`src/rtl/arm_exec_pkg.sv`:
```
// Shared constants and types for the ARM execute slice.
// Decoder, ALU and flag logic all import this package.
package arm_exec_pkg;

    localparam logic [2:0] ALU_ADD = 3'b000;
    localparam logic [2:0] ALU_SUB = 3'b001;
    localparam logic [2:0] ALU_AND = 3'b010;
    localparam logic [2:0] ALU_ORR = 3'b011;
    localparam logic [2:0] ALU_ADC = 3'b100;
    localparam logic [2:0] ALU_SBC = 3'b101;
    localparam logic [2:0] ALU_EOR = 3'b110;
    localparam logic [2:0] ALU_RSB = 3'b111;

    localparam logic [1:0] OP_DP  = 2'b00;
    localparam logic [1:0] OP_MEM = 2'b01;
    localparam logic [1:0] OP_BR  = 2'b10;

    localparam logic [3:0] CMD_AND = 4'b0000;
    localparam logic [3:0] CMD_EOR = 4'b0001;
    localparam logic [3:0] CMD_SUB = 4'b0010;
    localparam logic [3:0] CMD_RSB = 4'b0011;
    localparam logic [3:0] CMD_ADD = 4'b0100;
    localparam logic [3:0] CMD_ADC = 4'b0101;
    localparam logic [3:0] CMD_SBC = 4'b0110;
    localparam logic [3:0] CMD_CMP = 4'b1010;
    localparam logic [3:0] CMD_CMN = 4'b1011;
    localparam logic [3:0] CMD_ORR = 4'b1100;

    localparam logic [3:0] COND_EQ = 4'b0000;
    localparam logic [3:0] COND_NE = 4'b0001;
    localparam logic [3:0] COND_CS = 4'b0010;
    localparam logic [3:0] COND_CC = 4'b0011;
    localparam logic [3:0] COND_MI = 4'b0100;
    localparam logic [3:0] COND_PL = 4'b0101;
    localparam logic [3:0] COND_VS = 4'b0110;
    localparam logic [3:0] COND_VC = 4'b0111;
    localparam logic [3:0] COND_HI = 4'b1000;
    localparam logic [3:0] COND_LS = 4'b1001;
    localparam logic [3:0] COND_GE = 4'b1010;
    localparam logic [3:0] COND_LT = 4'b1011;
    localparam logic [3:0] COND_GT = 4'b1100;
    localparam logic [3:0] COND_LE = 4'b1101;
    localparam logic [3:0] COND_AL = 4'b1110;

    typedef struct packed {
        logic n;
        logic z;
        logic c;
        logic v;
    } flags_t;

endpackage

```
`src/rtl/arm_exec_if.sv`:
```
// arm_alu_if: operand/result bus between decoder and ALU.
// arm_exec_if: instruction/control bundle of the execute unit.
interface arm_alu_if;
    import arm_exec_pkg::*;
    logic [31:0] a;
    logic [31:0] b;
    logic [2:0]  ctrl;
    logic        cin;
    logic [31:0] result;
    flags_t      flags;

    modport master (output a, b, ctrl, cin, input result, flags);
    modport slave  (input a, b, ctrl, cin, output result, flags);
endinterface


```
`src/rtl/arm_alu.sv`:
```
// 32-bit ALU; all arithmetic ops share one adder as x + y + cin.
// RSB swaps operands so that V and C come out of the same adder.
module arm_alu
    import arm_exec_pkg::*;
(
    arm_alu_if.slave bus
);

    logic [31:0] x;
    logic [31:0] y;
    logic        cin;
    logic        arith;
    logic [31:0] lres;
    logic [32:0] sum;

    always_comb begin
        x     = bus.a;
        y     = bus.b;
        cin   = 1'b0;
        arith = 1'b1;
        lres  = '0;
        case (bus.ctrl)
            ALU_SUB: begin y = ~bus.b; cin = 1'b1; end
            ALU_ADC: cin = bus.cin;
            ALU_SBC: begin y = ~bus.b; cin = bus.cin; end
            ALU_RSB: begin x = bus.b; y = ~bus.a; cin = 1'b1; end
            ALU_AND: begin arith = 1'b0; lres = bus.a & bus.b; end
            ALU_ORR: begin arith = 1'b0; lres = bus.a | bus.b; end
            ALU_EOR: begin arith = 1'b0; lres = bus.a ^ bus.b; end
            default: ;
        endcase
    end

    assign sum        = {1'b0, x} + {1'b0, y} + {32'd0, cin};
    assign bus.result = arith ? sum[31:0] : lres;

    always_comb begin
        bus.flags.n = bus.result[31];
        bus.flags.z = (bus.result == 32'd0);
        bus.flags.c = arith & sum[32];
        bus.flags.v = arith & (x[31] == y[31]) & (sum[31] ^ x[31]);
    end

endmodule

```
`src/rtl/arm_exec_unit.sv`:
```
// ARM single-cycle decode/condition/ALU slice with registered NZCV.
// Define ARM_EXEC_CARRY_OPS_EN to enable ADC, SBC and RSB.
module arm_exec_unit
    import arm_exec_pkg::*;
(
    input  logic        CLK,
    input  logic        RESET,
    input  logic [3:0]  Cond,
    input  logic [1:0]  Op,
    input  logic [5:0]  Funct,
    input  logic [3:0]  Rd,
    input  logic [31:0] SrcA,
    input  logic [31:0] SrcB,
    output logic        PCSrc,
    output logic        RegWrite,
    output logic        MemWrite,
    output logic        MemtoReg,
    output logic        ALUSrc,
    output logic [1:0]  ImmSrc,
    output logic [1:0]  RegSrc,
    output logic [2:0]  ALUControl,
    output logic [31:0] ALUResult,
    output logic [3:0]  ALUFlags,
    output logic [3:0]  Flags
);

    flags_t     flags_q;
    logic       reg_w;
    logic       mem_w;
    logic       branch;
    logic       dp_ok;
    logic       arith;
    logic [1:0] flag_w;
    logic       cond_ex;
    logic [3:0] cmd;

    assign cmd = Funct[4:1];

    always_comb begin
        reg_w      = 1'b0;
        mem_w      = 1'b0;
        branch     = 1'b0;
        dp_ok      = 1'b0;
        arith      = 1'b1;
        flag_w     = 2'b00;
        MemtoReg   = 1'b0;
        ALUSrc     = 1'b0;
        ImmSrc     = 2'b00;
        RegSrc     = 2'b00;
        ALUControl = ALU_ADD;
        unique case (1'b1)
            (Op == OP_DP): begin
                dp_ok = 1'b1;
                case (cmd)
                    CMD_ADD: begin ALUControl = ALU_ADD; reg_w = 1'b1; end
                    CMD_SUB: begin ALUControl = ALU_SUB; reg_w = 1'b1; end
                    CMD_AND: begin ALUControl = ALU_AND; reg_w = 1'b1; arith = 1'b0; end
                    CMD_ORR: begin ALUControl = ALU_ORR; reg_w = 1'b1; arith = 1'b0; end
                    CMD_EOR: begin ALUControl = ALU_EOR; reg_w = 1'b1; arith = 1'b0; end
                    CMD_CMP: ALUControl = ALU_SUB;
                    CMD_CMN: ALUControl = ALU_ADD;
`ifdef ARM_EXEC_CARRY_OPS_EN
                    CMD_ADC: begin ALUControl = ALU_ADC; reg_w = 1'b1; end
                    CMD_SBC: begin ALUControl = ALU_SBC; reg_w = 1'b1; end
                    CMD_RSB: begin ALUControl = ALU_RSB; reg_w = 1'b1; end
`endif
                    default: dp_ok = 1'b0;
                endcase
                // Undefined cmd codes leave every output at its idle value
                if (dp_ok) begin
                    ALUSrc    = Funct[5];
                    flag_w[1] = Funct[0];
                    flag_w[0] = Funct[0] & arith;
                end else begin
                    ALUControl = ALU_ADD;
                end
            end
            (Op == OP_MEM): begin
                ALUSrc     = 1'b1;
                ImmSrc     = 2'b01;
                ALUControl = Funct[3] ? ALU_ADD : ALU_SUB;
                if (Funct[0]) begin
                    reg_w    = 1'b1;
                    MemtoReg = 1'b1;
                end else begin
                    mem_w  = 1'b1;
                    RegSrc = 2'b10;
                end
            end
            (Op == OP_BR): begin
                ALUSrc = 1'b1;
                ImmSrc = 2'b10;
                RegSrc = 2'b01;
                branch = 1'b1;
            end
            default: ;
        endcase
    end

    always_comb begin
        case (Cond)
            COND_EQ: cond_ex = flags_q.z;
            COND_NE: cond_ex = ~flags_q.z;
            COND_CS: cond_ex = flags_q.c;
            COND_CC: cond_ex = ~flags_q.c;
            COND_MI: cond_ex = flags_q.n;
            COND_PL: cond_ex = ~flags_q.n;
            COND_VS: cond_ex = flags_q.v;
            COND_VC: cond_ex = ~flags_q.v;
            COND_HI: cond_ex = flags_q.c & ~flags_q.z;
            COND_LS: cond_ex = ~flags_q.c | flags_q.z;
            COND_GE: cond_ex = (flags_q.n == flags_q.v);
            COND_LT: cond_ex = (flags_q.n != flags_q.v);
            COND_GT: cond_ex = ~flags_q.z & (flags_q.n == flags_q.v);
            COND_LE: cond_ex = flags_q.z | (flags_q.n != flags_q.v);
            COND_AL: cond_ex = 1'b1;
            default: cond_ex = 1'b0;
        endcase
    end

    assign PCSrc    = (branch | (reg_w & (Rd == 4'd15))) & cond_ex;
    assign RegWrite = reg_w & cond_ex;
    assign MemWrite = mem_w & cond_ex;

    arm_alu_if alu_bus ();

    assign alu_bus.a    = SrcA;
    assign alu_bus.b    = SrcB;
    assign alu_bus.ctrl = ALUControl;
    assign alu_bus.cin  = flags_q.c;

    arm_alu u_alu (.bus(alu_bus.slave));

    assign ALUResult = alu_bus.result;
    assign ALUFlags  = alu_bus.flags;
    assign Flags     = flags_q;

    always_ff @(posedge CLK) begin
        if (RESET) begin
            flags_q <= '0;
        end else if (cond_ex) begin
            if (flag_w[1]) begin
                flags_q.n <= alu_bus.flags.n;
                flags_q.z <= alu_bus.flags.z;
            end
            if (flag_w[0]) begin
                flags_q.c <= alu_bus.flags.c;
                flags_q.v <= alu_bus.flags.v;
            end
        end
    end

endmodule

```
`config.mk`:
```
export PLATFORM = asap7
export DESIGN_NAME = arm_exec_unit
export DESIGN_NICKNAME = d
export VERILOG_FILES = /design/src/rtl/arm_exec_pkg.sv /design/src/rtl/arm_exec_if.sv /design/src/rtl/arm_alu.sv /design/src/rtl/arm_exec_unit.sv
export SDC_FILE = /design/constraint.sdc
export NUM_CORES = 1
export LEC_CHECK = 0
export ABC_AREA = 1
export ABC_CLOCK_PERIOD_IN_PS = 850
export BUFFER_PORTS_ARGS = -buffer_cell BUFx2_ASAP7_75t_R
export CORE_MARGIN = 1
export CORE_UTILIZATION = 50
export CORNER = TC
export CTS_CLUSTER_SIZE = 10
export DETAILED_ROUTE_END_ITERATION = 10
export PLACE_DENSITY_LB_ADDON = 0.08
export SLEW_MARGIN = 10
export SYNTH_ARGS = -nofsm -noshare
export SYNTH_HDL_FRONTEND = slang
export SYNTH_SLANG_ARGS = --single-unit
```
`constraint.sdc`:
```
# times in ps, capacitances in fF
create_clock -name CLK -period 850 [get_ports CLK]
set_input_delay 127.5 -clock CLK [delete_from_list [all_inputs] [get_ports CLK]]
set_output_delay 127.5 -clock CLK [all_outputs]
set_load 5 [all_outputs]
```
==> results.json, run 1 <==
{
  "fin_cells": 1197,
  "path_clk_slew_ps": 10,
  "power_leakage_uw": 0.08184,
  "ctsLongestPathBuffers": 2,
  "numPortBuffers": 133,
  "comb_power_share": 0.938,
  "dpl.hpwl_um": 1964,
  "ant_nets": 0,
  "rsz0062_at_grt": "false",
  "core_um2": 185.2,
  "async_reset_ff_frac": 0,
  "dp_cells": 1194,
  "maxSlewHeadroom": 0.4932,
  "netlist_instances": 982,
  "cts-root-buf": "BUFx4",
  "worst_pin_slew_ps": 162.2,
  "route.detailed.drc": 0,
  "irDropWorstVdd_mv": 0.5673,
  "wl_um": 2249,
  "synth_nets": 1065,
  "htreeDepth": 1,
  "switching_share": 0.6028,
  "post-cts-setup-buffers": 0,
  "start_kind": "primary input",
  "hold_ws_ps": 74.07,
  "grt_pass1_vias": 7549,
  "synth-simple-area-share": 0.3849,
  "synth-main-ff-cell": "DFFHQNx1",
  "grt_pass1_wl_um": 3582,
  "die_h_um": 15.79,
  "syn_to_final_growth_pct": 11.83,
  "place_congestion": 0.5812,
  "cp.arrival_ps": 679,
  "synth_compound_area_frac": 0.3766,
  "ys.warnings.count": 1,
  "routedWlPerCell_um": 1.879,
  "grt_use_total": 0.1090,
  "grt_max_degree": 55,
  "p_sw_uw": 140.4,
  "ys_ff_latch": 4,
  "num_rows": 50,
  "dr_total_vias": 8185,
  "hold_viol": 0,
  "synth_comb_area_leader": "simple AND/OR/NAND/NOR gates",
  "cts.repair.resized": 0,
  "finClkSkew_ps": 0.8030,
  "synthAdderAreaFrac": 0.004909,
  "syn_avg_cell_area_um2": 0.09677,
  "avgViaCountPerCell": 6.838,
  "cts.sinks": 4,
  "critical_path_class": "in2out",
  "synthesis.area_um2": 95.03,
  "critical_path_required_ps": 723,
  "num-nets-final": 1182,
  "hp-class": "reg2reg",
  "crit_path_end_kind": "output pin",
  "m4_length_um": 182,
  "drive_gt1_frac": 0.2735,
  "die_w_um": 15.79,
  "dieArea_um2": 249.2,
  "initial_core_util": 0.5132,
  "finalSetupViolCount": 0,
  "fmax_mhz": 1239,
  "drt_iter0_markers": 56,
  "ys_types": 35,
  "clk_latency_ps": 44,
  "clockPowerShare": 0.036,
  "synth_xor_area_frac": 0.1215,
  "overflow": 0,
  "fin_setup_tns_ps": 0,
  "cts.hold.buffers_added": 0,
  "status": "completed",
  "powerDensity_mw_per_mm2": 2191,
  "first_pass_iters": 4,
  "fin_crit_sh": 0.9492,
  "p_int_uw": 92.42,
  "cp_max_fo": 54,
  "cts_tree": "done",
  "fin_crit_ps": 806.8,
  "cap_violations": 0,
  "m2_length_um": 914,
  "wl_m3_um": 1082,
  "p_seq_frac": 0.026,
  "diodes": 0,
  "synth_seq_area_share": 0.01227,
  "drv_slew": 0,
  "io_pins": 134,
  "cts_made_buffers": 3
}
[logic make-up (layout without fill, tap and decap cells)]
logic type               after synthesis  after routing
AO/OA/AOI/OAI                        311            311
XOR/XNOR                              72             72
adder cells (fa/ha/maj)                3              3
buffers and inverters                185            300
flip-flops                             4              4
AND/OR/NAND/NOR                      407            407
[power groups by stage]
stage	clock, µW	sequential (µW)	combinational (µW)
after floorplan	0	6.09	177
after global routing	8.80	6.00	228
after global placement	0	6.12	219
after detailed placement	0	6.12	219
final	8.46	5.99	218
after CTS	8.49	5.99	219
[critical path: stages]
cell and delay, ps:
BUFx2 24, NOR2x1 22, AND2x2 29, OAI21x1 19
OAI21x1 16, BUFx10 37, NAND2x1 39, AOI21x1 18
NOR2x1 27, NOR2x1 33, NAND2x1 29, NOR2x1 20
AND2x2 25, NAND2x1 13, NAND2x1 16, AND2x2 24
OAI21x1 18, NOR2x1 18, NAND2x1 17, NOR2x1 15
NAND3x1 21, INVx1 12, BUFx2 28
[metrics by stage]
step                utilization  instance area, µm²  worst slack [ps]  power (µW)
finish                   0.5739               106.3             43.22       232.9
global route             0.5739               106.3             17.83       243.0
CTS                      0.5739               106.3             54.30       233.8
detailed placement       0.5723               106.0             56.94       224.9
global placement         0.5723               106.0             53.85       224.8
floorplan                     -               95.03             79.50       183.4
[layout make-up]
type                    instances  area, µm²
clock buffers                   3     0.3062
fillers                      1239      78.89
inverters                     156      6.867
multi-input cells             793      84.39
flip-flops and latches          4      1.166
well taps                     100      2.916
repair buffers                141      10.63
[placed cells by master, fill, tap and decap left out, types with 2 or more instances in the layout]
| master | Yosys | routed |
|---|---|---|
| OAI21x1 | 108 | 108 |
| NOR3x1 | 3 | 3 |
| NAND2x1 | 208 | 208 |
| INVx1 | 153 | 153 |
| NAND3x1 | 5 | 5 |
| OA211x2 | 2 | 2 |
| NOR2x1 | 131 | 131 |
| AOI22x1 | 3 | 3 |
| AOI21x1 | 110 | 110 |
| AND3x1 | 7 | 7 |
| MAJx2 | 2 | 2 |
| BUFx4 | 0 | 3 |
| AO21x1 | 23 | 23 |
| XOR2x2 | 70 | 70 |
| DFFHQNx1 | 4 | 4 |
| OA21x2 | 32 | 32 |
| BUFx3 | 3 | 5 |
| NAND2x2 | 4 | 4 |
| BUFx2 | 19 | 133 |
| OR2x2 | 3 | 3 |
| AO22x1 | 27 | 27 |
| OR3x1 | 7 | 7 |
| BUFx6f | 5 | 2 |
| NOR2x2 | 2 | 2 |
| AND2x2 | 35 | 35 |
| INVx2 | 3 | 3 |
| AO221x1 | 2 | 2 |
| XNOR2x2 | 2 | 2 |
[Yosys cell counts (4+ instances only)]
library cell  count  area share
NAND2x2           4      0.0061
AND3x1            7      0.0064
AND2x2           35       0.032
AO22x1           27       0.037
OA21x2           32       0.034
NAND2x1         208        0.19
AOI21x1         110        0.14
INVx1           153       0.070
NOR2x1          131        0.12
DFFHQNx1          4       0.012
OR3x1             7      0.0064
AO21x1           23       0.021
BUFx6f            5      0.0077
NAND3x1           5      0.0084
OAI21x1         108        0.13
XOR2x2           70        0.12
BUFx2            19       0.015
[path summary, 6_finish.rpt]
check	slack, ps	cells after the start	from	endpoint
max	43	23	Funct[3]	ALUFlags[2]
min	74	2	alu_bus.cin	alu_bus.cin
max reg2reg	452	13	Flags[3]	alu_bus.cin
min reg2reg	74	2	alu_bus.cin	alu_bus.cin
[sequential cells by signal, indices dropped and copies added, names as in the netlist]
register     count
Flags            3
alu_bus.cin      1
[routing by layer]
layer	vias to the layer above	global-route usage	share of wire
M1	3370	-	-
M2	4362	0.2620	0.41
M3	383	0.2253	0.48
M4	70	0.01765	0.081
M5	0	0.01917	0.032
M6	0	0	0
M7	-	0	0
Power figures use the tool's default switching activity.
==> inputs of run 2 (changes only) <==
--- a/config.mk
+++ b/config.mk
@@ -17,4 +17,6 @@
 export SLEW_MARGIN = 10
 export SYNTH_ARGS = -nofsm -noshare
 export SYNTH_HDL_FRONTEND = slang
+export SYNTH_HIERARCHICAL = 1
+export SYNTH_MINIMUM_KEEP_SIZE = 0
 export SYNTH_SLANG_ARGS = --single-unit
==> run 2 against run 1 <==
Non-clock buffer count grew 49. Largest cell class unchanged. First-iteration DRC count up 46%. Worst setup slack worse by 21 ps. Critical endpoint unchanged. Critical path type unchanged.
==> results.json, run 2 <==
{
  "status": "completed",
  "clockPowerShare": 0.036,
  "ys.warnings.count": 33,
  "m4_length_um": 169,
  "die_h_um": 16.47,
  "maxSlewHeadroom": 0.6766,
  "hp-class": "reg2reg",
  "yosysTopAreaCellShare": 0.1894,
  "overflow": 0,
  "power_uw": 237.2,
  "wl_m3_um": 1292,
  "irDropWorstVdd_mv": 0.7358,
  "crit_path_end_kind": "output pin",
  "dieArea_um2": 271.2,
  "ant_nets": 0,
  "syn_avg_cell_area_um2": 0.09603,
  "io_pins": 134,
  "switching_share": 0.6029,
  "comb_power_share": 0.939,
  "clk_latency_ps": 44,
  "cts_made_buffers": 3,
  "mostFrequentLayoutCells": "NAND2x1 (192), INVx1 (171), OAI21x1 (170)",
  "crit_top_cell": "AOI21x1",
  "powerDensity_mw_per_mm2": 1947,
  "dpl.hpwl_um": 2202,
  "num_rows": 53,
  "syn_to_final_growth_pct": 16.39,
  "cts.hold.buffers_added": 0,
  "cts.sinks": 4,
  "grt_use_total": 0.1138,
  "core_um2": 206.3,
  "routedWlPerCell_um": 1.888,
  "worst_slack_ps": 22.32,
  "cp_max_fo": 28,
  "cp.arrival_ps": 700,
  "post-place-ws_ps": -2.751,
  "drt_iter0_markers": 82,
  "power_leakage_uw": 0.1022,
  "synthTopCellsByArea": "OAI21x1 (19%), NAND2x1 (18%), AOI21x1 (9.2%), NOR2x1 (9.0%), INVx1 (7.3%)",
  "critical_path_required_ps": 723,
  "die_w_um": 16.47,
  "reg2reg_slack_ps": 336,
  "grt_pass1_wl_um": 4010,
  "ys_ff_latch": 4,
  "path_clk_slew_ps": 10,
  "cts-root-buf": "BUFx4",
  "fmax_mhz": 1208,
  "wl_um": 2552,
  "nFillCells": 1402,
  "synth_seq_area_share": 0.01114,
  "p_seq_frac": 0.025,
  "slowest_stage": "XOR2x2",
  "initial_core_util": 0.5073,
  "m2_length_um": 1013,
  "synth_nets": 1174,
  "largest_reg_flops": 3,
  "diodes": 0,
  "grt_max_degree": 40,
  "seq_area_um2": 1.166,
  "grt_pass1_vias": 8604,
  "cap_violations": 0,
  "fin_crit_sh": 0.9737,
  "multi_input_area_um2": 92.90,
  "numPortBuffers": 133,
  "async_reset_ff_frac": 0,
  "drive_gt1_frac": 0.3226,
  "worst_pin_slew_ps": 103.5,
  "fin_setup_tns_ps": 0,
  "route.detailed.drc": 0,
  "hold_viol": 0,
  "num-nets-final": 1332,
  "rsz0062_at_grt": "false",
  "ys_types": 38,
  "finalSetupViolCount": 0,
  "place_congestion": 0.5949,
  "synth_most_common_cell": "NAND2x1",
  "final_common_cell": "NAND2x1",
  "critPathBufInv": 5,
  "crit_family": "simple AND/OR/NAND/NOR gates",
  "crit_path_max_incr_delay_ps": 38,
  "dr_total_vias": 9171,
  "synth-main-ff-cell": "DFFHQNx1",
  "htreeDepth": 1,
  "cts_tree": "done",
  "avgViaCountPerCell": 6.783,
  "netlist.top_cell.by_area": "OAI21x1",
  "fin_crit_ps": 827.7,
  "finClkSkew_ps": 0.9107,
  "synthTopCellsByCount": "NAND2x1 (211), INVx1 (174), OAI21x1 (170)",
  "top_layer": "M5",
  "synthesis.area_um2": 104.7,
  "start_kind": "primary input",
  "critical_path_class": "in2out",
  "drv_slew": 0,
  "first_pass_iters": 4,
  "netlist_instances": 1090,
  "p_int_uw": 94.10,
  "p_sw_uw": 143.0,
  "ctsLongestPathBuffers": 2
}
[run 2: logic make-up (layout without fill, tap and decap cells)]
group | count (synthesis) | after routing | share of synthesized area
AND/OR/NAND/NOR | 461 | 461 | 0.4119
flip-flops | 4 | 4 | 0.01114
AO/OA/AOI/OAI | 362 | 363 | 0.3998
buffers and inverters | 224 | 379 | 0.1166
adder cells (fa/ha/maj) | 3 | 3 | 0.005154
XOR/XNOR | 36 | 36 | 0.05544
[run 2: what timing repair did]
action,4_1_cts,5_1_grt
setup buffers,0,15
gates cloned,0,2
setup endpoints to repair,1,1
gates resized for setup,1,35
pin swaps,0,27
[run 2: path summary, 6_finish.rpt]
kind	start	cells after the start	to
max	Funct[3]	25	ALUFlags[2]
min	Flags[2]	2	Flags[2]
max reg2reg	alu_bus.cin	22	Flags[2]
min reg2reg	Flags[2]	2	Flags[2]
[run 2: worst register-to-register path, stage delays in order (launching register included)]
cell and delay [ps]:
DFFHQNx1 63, INVx2 21, AND3x1 22, AO21x1 27, FAx1 29, INVx1 20
FAx1 49, INVx1 16, AOI22x1 15, OAI21x1 14, AOI21x1 15, NAND3x1 19
NOR2x1 14, NAND2x1 16, NOR2x1 15, NAND2x1 20, NOR3x1 16, NAND2x1 19
NOR3x1 20, NAND3x1 29, NOR2x2 18, OAI21x1 22, NOR2x2 12
[run 2: cell type report]
cell class	count	share of cell area
Inverter	186	0.07037
Clock buffer	3	0.002513
Timing Repair Buffer	190	0.1296
Multi-Input combinational cell	863	0.7626
Tap cell	106	0.02537
Sequential cell	4	0.009574
[run 2: per-stage QoR]
step | area (µm²) | cells | utilization | hold slack, ps
2_1_floorplan | 105.4 | 1090 | - | 75.19
3_3_place_gp | 118.2 | 1332 | 0.5729 | 79.79
3_5_place_dp | 118.2 | 1332 | 0.5729 | 80.92
4_1_cts | 118.6 | 1335 | 0.5747 | 81.08
5_1_grt | 121.8 | 1352 | 0.5905 | 82.88
6_report | 121.8 | 1352 | 0.5905 | 79.50
[run 2: power groups by stage]
stage	combinational, µW	clock (µW)	sequential [µW]
2_1_floorplan	176	0	6.11
4_1_cts	219	8.60	6.01
3_3_place_gp	219	0	6.14
3_5_place_dp	219	0	6.14
6_report	223	8.56	6.00
5_1_grt	233	8.95	6.02
[run 2: layer usage]
layer  up-vias  GRT usage
M1        3808          -
M2        4908     0.2649
M3         375     0.2498
M4          80    0.01177
M5           0    0.01831
M6           0          0
M7           -          0
